`config.mk`:
```
export PLATFORM = ihp-sg13g2
export DESIGN_NAME = seven_seg_scanner
export DESIGN_NICKNAME = d
export VERILOG_FILES = /design/src/rtl/seven_seg_scanner.sv
export SDC_FILE = /design/constraint.sdc
export NUM_CORES = 1
export LEC_CHECK = 0
export ABC_AREA = 1
export BUFFER_PORTS_ARGS = -buffer_cell sg13g2_buf_4
export CAP_MARGIN = 20
export CORE_MARGIN = 20
export CORE_UTILIZATION = 53
export DETAILED_ROUTE_END_ITERATION = 16
export PLACE_DENSITY = 0.76
export SYNTH_ARGS = -nofsm -noshare
export SYNTH_HDL_FRONTEND = slang
export SYNTH_SLANG_ARGS = --single-unit
```
`constraint.sdc`:
```
create_clock -name Clk -period 1.4 [get_ports Clk]
set_input_delay 0.28 -clock Clk [delete_from_list [all_inputs] [get_ports Clk]]
set_output_delay 0.28 -clock Clk [all_outputs]
set_load 0.01 [all_outputs]
```
`src/rtl/seven_seg_scanner.sv`:
```
// Three-digit multiplexed seven-segment scanner with a double-buffered code store
// and programmable dead time at the start of every digit slot.
module seven_seg_scanner #(
   parameter int PRESCALE = 50000,
   parameter int BLANK    = 500,
   parameter int CNT_W    = 16
) (
   input  logic       Clk,
   input  logic       RstN,
   input  logic       Enable,
   input  logic       Load,
   input  logic [7:0] SevenSegOne,
   input  logic [7:0] SevenSegTwo,
   input  logic [7:0] SevenSegThree,
   output logic [7:0] SegOut,
   output logic [2:0] DigitEn,
   output logic       FrameDone
);

   localparam logic [CNT_W-1:0] LAST_CNT  = CNT_W'(PRESCALE - 1);
   localparam logic [CNT_W-1:0] BLANK_CNT = CNT_W'(BLANK);

   logic [CNT_W-1:0] pre_cnt;
   logic [1:0]       idx;
   logic [7:0]       active  [3];
   logic [7:0]       pending [3];
   logic             pend_valid;

   logic             boundary;
   logic             transfer;
   logic             blanked;
   logic [7:0]       active_sel;

   // Frame boundary: last cycle of the last digit slot while scanning.
   assign boundary = Enable && (idx == 2'd2) && (pre_cnt == LAST_CNT);
   // While stopped nothing is on screen, so a pending update may land at once.
   assign transfer = boundary || (!Enable && pend_valid);
   assign blanked  = !Enable || (pre_cnt < BLANK_CNT) || (idx == 2'd3);

   always_comb begin
      active_sel = 8'h00;
      case (idx)
         2'd0:    active_sel = active[0];
         2'd1:    active_sel = active[1];
         2'd2:    active_sel = active[2];
         default: active_sel = 8'h00;
      endcase
   end

   always_ff @(posedge Clk) begin
      if (!RstN) begin
         pre_cnt    <= '0;
         idx        <= 2'd0;
         pend_valid <= 1'b0;
         SegOut     <= 8'h00;
         DigitEn    <= 3'b000;
         FrameDone  <= 1'b0;
         for (int i = 0; i < 3; i++) begin
            active[i]  <= 8'h00;
            pending[i] <= 8'h00;
         end
      end else begin
         // Code buffers: a load landing on a transfer bypasses straight to active.
         if (Load) begin
            pending[0] <= SevenSegOne;
            pending[1] <= SevenSegTwo;
            pending[2] <= SevenSegThree;
            if (transfer) begin
               active[0]  <= SevenSegOne;
               active[1]  <= SevenSegTwo;
               active[2]  <= SevenSegThree;
               pend_valid <= 1'b0;
            end else begin
               pend_valid <= 1'b1;
            end
         end else if (transfer) begin
            active[0]  <= pending[0];
            active[1]  <= pending[1];
            active[2]  <= pending[2];
            pend_valid <= 1'b0;
         end

         if (Enable) begin
            if (idx == 2'd3) begin
               idx <= 2'd0;
            end else if (pre_cnt == LAST_CNT) begin
               pre_cnt <= '0;
               idx     <= (idx == 2'd2) ? 2'd0 : idx + 2'd1;
            end else begin
               pre_cnt <= pre_cnt + 1'b1;
            end
         end else begin
            pre_cnt <= '0;
            idx     <= 2'd0;
         end

         // Segment bus and digit enable share one register stage so they switch together.
         if (blanked) begin
            SegOut  <= 8'h00;
            DigitEn <= 3'b000;
         end else begin
            SegOut  <= active_sel;
            DigitEn <= 3'b001 << idx;
         end
         FrameDone <= boundary;
      end
   end

endmodule

```
==> key figures, run 1 <==
Die
  – Site Rows: 28
  – Die ar.: about 23000 um^2
  – Tapcell Cnt: 0
  – Initial Utilization: 0.555
  – Core Footprint: 11700 um^2
  – Die width: 151 um
  – Chip Height: 151 um
  – # IOs: 40

Place
  – IO Port Bufs: 39
  – Routability congestion estimate: 0.502
  – Inst Count DP: 526
  – DP HPWL: 8650 um

STA
  – Hold WS: between 100 and 150 ps
  – Slew margin rel.: 0.875
  – RSZ-0062 raised after global routing: no
  – Max Clock Skew: between 6 and 7 ps
  – Slew Viols, Final: 0
  – Tmin final: 1270 ps
  – Final setup violation count: 0
  – Hold Vio Cnt, Final: 0
  – Pins over their fanout limit: 1
  – Final critical-path share of the clock period: 0.905
  – F_max: between 0.7 and 0.8 GHz
  – Setup TNS: 0 ps
  – Worst Tran Pin Value: 313 ps

Logic synthesis
  – Dominant cell type by area after synthesis: dfrbpq_1
  – Ys flop type: dfrbpq_1
  – Simple-gate area share of the yosys netlist: 0.275
  – Cell Area, Synth: 6480 um^2
  – Top post-synthesis cells by area: dfrbpq_1, nand2_1, nand4_1, nand2_2, inv_1
  – Top cells by count, synth: nand2_1, dfrbpq_1, inv_1
  – Cells after Synth: ~390
  – Synth cell types: 21
  – Compound-gate portion of the synthesized area: 0.0629
  – Top cell type's share of synthesized area: 0.597
  – Main combinational cell family by area after synthesis: simple AND/OR/NAND/NOR gates
  – Yosys warnings: 1
  – #FFs+latches synth: between 70 and 80
  – Multiplexer share of the synthesized area: 0
  – Top-count cell post-synth: nand2_1
  – Xor/xnor share of the synthesized area: 0
  – Avg Cell Area, Syn: 16.5 um^2
  – Seq/Total Area, Yosys: 0.597

Clocking
  – Worst-path clk slew: 30 ps
  – H-Tree Depth: 4
  – CTS tree: built
  – Cts bufs inserted: 17
  – Worst-Skew Late Latency: approximately 330 ps
  – Root buf cell: buf_4
  – CTS Sinks: 79
  – CTS max path bufs: 2
  – # hold bufs at CTS: 0

Drt
  – Vias per cell: 5.38
  – Total number of vias: 2933
  – Wirelength, routed: ~11000 um
  – DRT iter0 DRCs: between 200 and 300
  – DRC: 0
  – First-pass detailed-route iteration total: 4
  – Post-DRT Antenna Nets: 0
  – Avg WL per Cell: 20.1 um

Global routing
  – Largest net degree at the start of global routing: 17
  – First-pass GRT wire length: 17700 um
  – Gr usage total: 0.0707
  – Total global routing overflow: 0
  – Initial antenna violation count: 0
  – Vias in the first global route: 2917

Setup path
  – CP startpoint: idx[0]
  – Startpoint types: register
  – Critical path arrival: 1470 ps
  – Crit-path max FO: 5
  – CP Data Required Time: 1600 ps
  – Crit end category: register
  – Kind of critical path: register to register
  – Reg-to-Reg Start: idx[0]

Pwr
  – Leak: 263 nW
  – Worst vdd ir: roughly 12 mV
  – PD cells: 581 nW/um^2

Flow run
  – Max-cap violations: 0

Run status
  – Status: complete, but fails checks
  – Violated checks: fanout limit

Layout
  – Synth-to-Final Area Change: 25.6%
  – Share of cells above drive strength 1: 0.178
  – Nets: 574
  – Post-layout util: 0.697
  – Layout Cells excl Fill: 545
  – Fill cells: 570
  – Diode count: 0

Worst hold path
  – HP Start: SevenSegTwo[2]
  – Worst Hold Class: input port to register
kinds of logic after synthesis:
kind of cell	count (synthesis)
AO/OA/AOI/OAI	44
buffers and inverters	64
flip-flops	79
other	1
AND/OR/NAND/NOR	205
layout by cell type, fill, tap and decap left out, types with 3 or more instances in the layout:
| cell | n |
|---|---|
| nand2_1 | 85 |
| dfrbpq_1 | 79 |
| tiehi | 79 |
| inv_1 | 48 |
| buf_4 | 42 |
| nand4_1 | 28 |
| nor2_1 | 28 |
| o21ai_1 | 28 |
| nand2_2 | 24 |
| buf_1 | 24 |
| nor3_1 | 17 |
| buf_8 | 17 |
| a21oi_1 | 11 |
| nand3_1 | 8 |
| nor2b_1 | 6 |
| a22oi_1 | 5 |
| buf_2 | 5 |
| nor2b_2 | 3 |
flip-flops by register name, summed over array words and instances (netlist names):
name        count
DigitEn         3
FrameDone       1
SegOut          8
active         24
idx             2
pend_valid      1
pending        24
pre_cnt        16
metal layers:
metal | vias up | routed length, um | track usage
Metal5 | - | 0 | 0
Metal4 | 0 | 467 | 0.00103
Metal3 | 69 | 4800 | 0.107
Metal2 | 1303 | 5680 | 0.184
Metal1 | 1561 | - | -
worst paths after layout:
check	cells past startpoint	to	slack (ps)
setup / recovery	9	pre_cnt[8]	130
hold / removal	3	pending[0][10]	150
setup reg to reg	9	pre_cnt[8]	130
hold reg to reg	2	active[0][22]	300
through the flow:
| step | instance area [um^2] | power (mW) | setup slack (ps) |
|---|---|---|---|
| after floorplan | 7050 | 3.28 | 293 |
| after global placement | 7740 | 3.35 | 214 |
| after detailed placement | 7740 | 3.36 | 169 |
| after CTS | 8140 | 4.77 | 137 |
| after global routing | 8150 | 4.88 | 5.87 |
| final | 8150 | 4.73 | 133 |
timing repair:
action | 4_1_cts | 5_1_grt
setup buffers | 0 | 1
endpoints found under the hold margin | 0 | 0
endpoints found under the setup margin | 0 | 2
resized for setup | 0 | 1
critical path, stage by stage (launching register included):
cell      delay (ps)
dfrbpq_1         220
nand2_2           50
inv_2             50
nor3_2           180
inv_1             80
nor2_1           120
nand2_1          120
nor3_1           170
nor2_1            70
nor3_1            90
area by class of cell:
type / count / area [um^2] / share of cell area
Multi-Input combinational cell: 249 / 2200 / 0.270
Sequential cell: 79 / 3870 / 0.475
Inverter: 49 / 270 / 0.0332
Timing Repair Buffer: 71 / 838 / 0.103
Clock buffer: 17 / 392 / 0.0481
Tie cell: 79 / 573 / 0.0704
Clock inverter: 1 / 5.44 / 0.000668
where the power goes:
| group | internal [mW] | total [mW] | switching [mW] |
|---|---|---|---|
| sequential | 3.13 | 3.15 | 0.0169 |
| clock | 0.862 | 1.41 | 0.544 |
| combinational | 0.0741 | 0.182 | 0.108 |
| total | 4.07 | 4.73 | 0.669 |
(Power assumes the default switching activity.)
==> run 2: changes to the inputs <==
ABC_AREA = not set   (was 1)
PLACE_DENSITY = 0.75   (was 0.76)
==> key figures, run 2 <==
Global routing
  – Total global routing overflow: 0 (unchanged)
  – First-pass GRT wire length: 16200 um (was 17700 um)
  – Largest net degree at the start of global routing: 17 (unchanged)
  – Gr usage total: 0.0624 (was 0.0707)
  – Initial antenna violation count: 0 (unchanged)
  – Vias in the first global route: 2596 (was 2917)

Worst hold path
  – Worst Hold Class: input port to register (unchanged)
  – Hold depth: 3 (unchanged)

Drt
  – Avg WL per Cell: 21.6 um (was 20.1 um)
  – Wirelength, routed: 9810 um (was 10900 um)
  – Vias per cell: 5.16 (was 5.38)
  – DRC: 0 (unchanged)
  – Post-DRT Antenna Nets: 0 (unchanged)
  – Total number of vias: 2342 (was 2933)
  – DRT iter0 DRCs: 86 (was 257)
  – First-pass detailed-route iteration total: 4 (unchanged)

Layout
  – Fill cells: 531 (was 570)
  – Diode count: 0 (unchanged)
  – Commonest cells after routing, fill and taps aside: dfrbpq_1, tiehi, mux2_1 (was nand2_1, dfrbpq_1, tiehi)
  – Top Registers: active: 24 flops, pending: 24 flops, pre_cnt: 16 flops (unchanged)
  – Share of cells above drive strength 1: 0.134 (was 0.178)
  – Nets: 483 (was 574)
  – Synth-to-Final Area Change: 23.2% (was 25.6%)

Setup path
  – Kind of critical path: register to register (unchanged)
  – WP buf/inv: 2 (unchanged)
  – Critical path arrival: 1530 ps (was 1470 ps)
  – Cell family with most CP delay: simple AND/OR/NAND/NOR gates (unchanged)
  – Crit. path cell count: 6 (was 9)
  – Crit end category: register (unchanged)
  – Crit-path max FO: 7 (was 5)
  – CP max stage delay: 250 ps (was 220 ps)
  – Worst reg2reg path depth: 6 (was 9)
  – CP max stage cell: or4_1 (was dfrbpq_1)
  – Startpoint types: register (unchanged)
  – Critical Path, Cell by Cell: or4_1 > or3_1 > o21ai_1 > buf_4 > buf_2 > mux2_1 (was nand2_2 > inv_2 > nor3_2 > inv_1 > nor2_1 > nand2_1 > nor3_1 > nor2_1 > nor3_1)
  – CP Data Required Time: 1610 ps (was 1600 ps)

STA
  – Max Clock Skew: 3.94 ps (was 6.91 ps)
  – Slew margin rel.: 0.873 (was 0.875)
  – RSZ-0062 raised after global routing: no (unchanged)
  – Slew Viols, Final: 0 (unchanged)
  – Hold Vio Cnt, Final: 0 (unchanged)
  – F_max: 0.763 GHz (was 0.789 GHz)
  – Tmin final: 1310 ps (was 1270 ps)
  – Setup TNS: 0 ps (unchanged)
  – Worst Tran Pin Value: 318 ps (was 313 ps)
  – Final setup violation count: 0 (unchanged)
  – Pins over their fanout limit: 1 (unchanged)
  – Final critical-path share of the clock period: 0.936 (was 0.905)

Logic synthesis
  – #FFs+latches synth: 79 (unchanged)
  – Top-count cell post-synth: dfrbpq_1 (was nand2_1)
  – Yosys warnings: 1 (unchanged)
  – Top cell type's share of synthesized area: 0.588 (was 0.597)
  – Avg Cell Area, Syn: 21.2 um^2 (was 16.5 um^2)
  – Synth cell types: 25 (was 21)
  – Ys flop type: dfrbpq_1 (unchanged)
  – Cells after Synth: 310 (was 393)
  – Dominant cell type by area after synthesis: dfrbpq_1 (unchanged)
  – Top cells by count, synth: dfrbpq_1, mux2_1, and2_1 (was nand2_1, dfrbpq_1, inv_1)
  – Top post-synthesis cells by area: dfrbpq_1, mux2_1, and2_1, nor2_1, xnor2_1 (was dfrbpq_1, nand2_1, nand4_1, nand2_2, inv_1)
  – Cell Area, Synth: 6580 um^2 (was 6480 um^2)
  – Seq/Total Area, Yosys: 0.588 (was 0.597)

Die
  – Chip Height: 151 um (about the same)
  – Site Rows: 28 (unchanged)
  – Die width: 151 um (about the same)
  – Tapcell Cnt: 0 (unchanged)
  – Initial Utilization: 0.561 (was 0.555)
  – Core Footprint: 11700 um^2 (about the same)
  – Die ar.: 22900 um^2 (was 22700 um^2)
  – # IOs: 40 (unchanged)

Run status
  – Violated checks: fanout limit (unchanged)
  – Status: complete, but fails checks (unchanged)

Clocking
  – Setup bufs post-CTS: 0 (unchanged)
  – Post-CTS Resized: 0 (unchanged)
  – H-Tree Depth: 4 (unchanged)
  – CTS max path bufs: 2 (unchanged)
  – CTS tree: built (unchanged)
  – Root buf cell: buf_4 (unchanged)
  – # hold bufs at CTS: 0 (unchanged)
  – CTS Sinks: 79 (unchanged)
  – Worst-Skew Late Latency: 330 ps (about the same)
  – Worst-path clk slew: 30 ps (about the same)
  – Cts bufs inserted: 17 (unchanged)

Pwr
  – Leak: 277 nW (was 263 nW)
  – Worst vdd ir: 6.95 mV (was 11.8 mV)
  – PD cells: 590 nW/um^2 (was 581 nW/um^2)
  – Total power: 4.78 mW (was 4.73 mW)

Place
  – DP HPWL: 7900 um (was 8650 um)
  – IO Port Bufs: 39 (unchanged)
  – Routability congestion estimate: 0.502 (about the same)

Flow run
  – Max-cap violations: 0 (unchanged)
-- run 2: path summary, 6_finish.rpt --
path	startpoint	to	slack [ps]
min	RstN	pend_valid	120
max	pre_cnt[10]	active[0][3]	90
max reg2reg	pre_cnt[10]	active[0][3]	90
min reg2reg	idx[1]	idx[0]	310
-- run 2: metal layers --
metal / vias up / routed length (um) / part of all wire / track usage
Metal1: 1323 / - / - / -
Metal2: 987 / 5050 / 0.52 / 0.156
Metal3: 32 / 4550 / 0.46 / 0.100
Metal4: 0 / 198 / 0.020 / 0
Metal5: - / 0 / 0 / 0
-- run 2: power by group --
part | total [mW] | switching, mW | internal [mW]
logic | 0.230 | 0.100 | 0.129
registers | 3.15 | 0.0154 | 3.13
clock network | 1.41 | 0.545 | 0.862
total | 4.78 | 0.661 | 4.12
-- run 2: worst reg2reg max path, delay by kind of cell (launching register included) --
family                 cells  stage delay [ps]
AO/OA/AOI/OAI              1              110
multiplexers               1              170
buffers and inverters      2              270
flip-flops                 1              210
AND/OR/NAND/NOR            2              430
-- run 2: cells by family (layout without fill, tap and decap cells) --
group                     after synthesis  in the layout  synth area share
muxes                                  56             56             0.154
other                                   1             79           0.00110
DFF                                    79             79             0.588
AOI/OAI and AO/OA                      13             13            0.0201
and+or+nand+nor                       120            120             0.159
xor gates and xnor gates               17             17            0.0375
buffers and inverters                  24             90            0.0402
-- run 2: cell type report --
cell class / count / area, um^2 / area share
clock inverter: 1 / 5.44 / 0.000671
multi-input combinational: 206 / 2440 / 0.301
sequential: 79 / 3870 / 0.477
clock buffer: 17 / 392 / 0.0483
tie: 79 / 573 / 0.0707
timing repair buffer: 66 / 797 / 0.0982
inverter: 6 / 32.7 / 0.00403
-- run 2: stage by stage --
step	instances	worst slack (ps)	utilization	area, um^2	hold slack (ps)
5_1_grt	454	7.54	0.691	8110	106
3_5_place_dp	436	75.4	0.657	7710	302
2_1_floorplan	388	226	-	7150	281
3_3_place_gp	436	111	0.657	7710	294
6_report	454	89.3	0.691	8110	124
4_1_cts	454	64.6	0.691	8100	113
==> run 3: changes to the inputs <==
clock period = 1.3 ns   (was 1.4 ns; I/O delays follow)
==> key figures, run 3 (synthesis results as in run 2) <==
Clocking
  – Worst-path clk slew: 30 ps (about the same)
  – Cts bufs inserted: 17 (unchanged)
  – # hold bufs at CTS: 0 (unchanged)
  – Root buf cell: buf_4 (unchanged)
  – CTS Sinks: 79 (unchanged)
  – CTS max path bufs: 2 (unchanged)
  – Worst-Skew Late Latency: 330 ps (about the same)
  – CTS tree: built (unchanged)
  – H-Tree Depth: 4 (unchanged)

Global routing
  – Largest net degree at the start of global routing: 17 (unchanged)
  – First-pass GRT wire length: 16500 um (was 16200 um)
  – Total global routing overflow: 0 (unchanged)
  – Vias in the first global route: 2711 (was 2596)
  – Gr usage total: 0.0634 (was 0.0624)
  – Initial antenna violation count: 0 (unchanged)

Pwr
  – Worst vdd ir: 6.35 mV (was 6.95 mV)
  – Leak: 266 nW (was 277 nW)
  – Total power: 5.17 mW (was 4.78 mW)
  – PD cells: 625 nW/um^2 (was 590 nW/um^2)

Die
  – Tapcell Cnt: 0 (unchanged)
  – Die ar.: 22900 um^2 (unchanged)
  – Initial Utilization: 0.561 (unchanged)
  – Core Footprint: 11700 um^2 (unchanged)
  – Chip Height: 151 um (unchanged)
  – Site Rows: 28 (unchanged)
  – # IOs: 40 (unchanged)
  – Die width: 151 um (unchanged)

Setup path
  – Kind of critical path: register to register (unchanged)
  – Cell family with most CP delay: simple AND/OR/NAND/NOR gates (unchanged)
  – Critical path arrival: 1450 ps (was 1530 ps)
  – CP max stage cell: or4_1 (unchanged)
  – CP Data Required Time: 1510 ps (was 1610 ps)
  – Crit-path max FO: 8 (was 7)
  – CP max stage delay: 230 ps (was 250 ps)
  – WP buf/inv: 2 (unchanged)
  – Startpoint types: register (unchanged)
  – Crit end category: register (unchanged)
  – Reg2reg setup slack: 60 ps (was 90 ps)
  – Critical Path, Cell by Cell: or4_1 > or3_1 > o21ai_1 > buf_8 > buf_4 > mux2_1 (was or4_1 > or3_1 > o21ai_1 > buf_4 > buf_2 > mux2_1)

Layout
  – Synth-to-Final Area Change: 25.6% (was 23.2%)
  – Share of cells above drive strength 1: 0.143 (was 0.134)
  – Diode count: 0 (unchanged)
  – Commonest cells after routing, fill and taps aside: dfrbpq_1, tiehi, mux2_1 (unchanged)
  – Nets: 498 (was 483)
  – Layout Cells excl Fill: 469 (was 454)
  – Fin area: 8270 um^2 (was 8110 um^2)
  – Top Registers: active: 24 flops, pending: 24 flops, pre_cnt: 16 flops (unchanged)

STA
  – Max Clock Skew: 2.27 ps (was 3.94 ps)
  – Setup TNS: 0 ps (unchanged)
  – RSZ-0062 raised after global routing: no (unchanged)
  – F_max: 0.807 GHz (was 0.763 GHz)
  – Hold WS: 124 ps (about the same)
  – Slew margin rel.: 0.888 (was 0.873)
  – Slew Viols, Final: 0 (unchanged)
  – Final critical-path share of the clock period: 0.953 (was 0.936)
  – Pins over their fanout limit: 1 (unchanged)
  – Worst Tran Pin Value: 281 ps (was 318 ps)
  – Final setup violation count: 0 (unchanged)
  – Tmin final: 1240 ps (was 1310 ps)
  – Hold Vio Cnt, Final: 0 (unchanged)

Place
  – Routability congestion estimate: 0.501 (was 0.502)
  – IO Port Bufs: 39 (unchanged)
  – Inst Count DP: 445 (was 436)
  – DP HPWL: 7970 um (was 7900 um)
  – Placement Cell Area: 7790 um^2 (was 7710 um^2)

Drt
  – Wirelength, routed: 10200 um (was 9810 um)
  – Vias per cell: 5.15 (was 5.16)
  – Total number of vias: 2416 (was 2342)
  – DRC: 0 (unchanged)
  – First-pass detailed-route iteration total: 4 (unchanged)
  – Post-DRT Antenna Nets: 0 (unchanged)
  – DRT iter0 DRCs: 50 (was 86)
  – Avg WL per Cell: 21.8 um (was 21.6 um)

Run status
  – Status: complete, but fails checks (unchanged)
  – Violated checks: fanout limit (unchanged)

Worst hold path
  – Worst Hold Class: input port to register (unchanged)

Flow run
  – Max-cap violations: 0 (unchanged)
## run 3: changes by cell type in the layout (fill, tap and decap cells not counted), sizes merged
cell / change
buf: +15
## run 3: cell type report
class	count	area (um^2)
inverter	6	32.7
fill	535	3470
timing repair buffer	81	933
clock inverter	1	5.44
tie	79	573
sequential	79	3870
multi-input combinational	206	2460
clock buffer	17	392
## run 3: timing repair
item,4_1_cts,5_1_grt
setup buffers,0,6
gates resized for setup,0,5
endpoints found under the setup margin,0,23
## run 3: power breakdown
| group | switching [mW] | internal, mW | total, mW |
|---|---|---|---|
| registers | 0.0166 | 3.37 | 3.39 |
| logic | 0.110 | 0.144 | 0.254 |
| clock network | 0.597 | 0.928 | 1.53 |
| total | 0.724 | 4.44 | 5.17 |
## run 3: stage by stage
step	util	worst slack [ps]
3_5_place_dp	0.663	32.7
5_1_grt	0.705	4.99
4_1_cts	0.697	17.1
6_report	0.705	61.2
2_1_floorplan	-	126
3_3_place_gp	0.663	68.0
## run 3: path summary, 6_finish.rpt
| kind | to | depth (start not counted) | startpoint |
|---|---|---|---|
| hold reg to reg | SegOut[7] | 2 | active[0][15] |
| hold / removal | pending[0][10] | 2 | RstN |
| setup / recovery | active[0][6] | 6 | pre_cnt[12] |
| setup reg to reg | active[0][6] | 6 | pre_cnt[12] |
## run 3: routing by layer
layer	part of all wire	wire length, um	GRT usage
Metal2	0.52	5270	0.153
Metal3	0.47	4770	0.106
Metal4	0.016	161	0
Metal5	0.00039	4	0
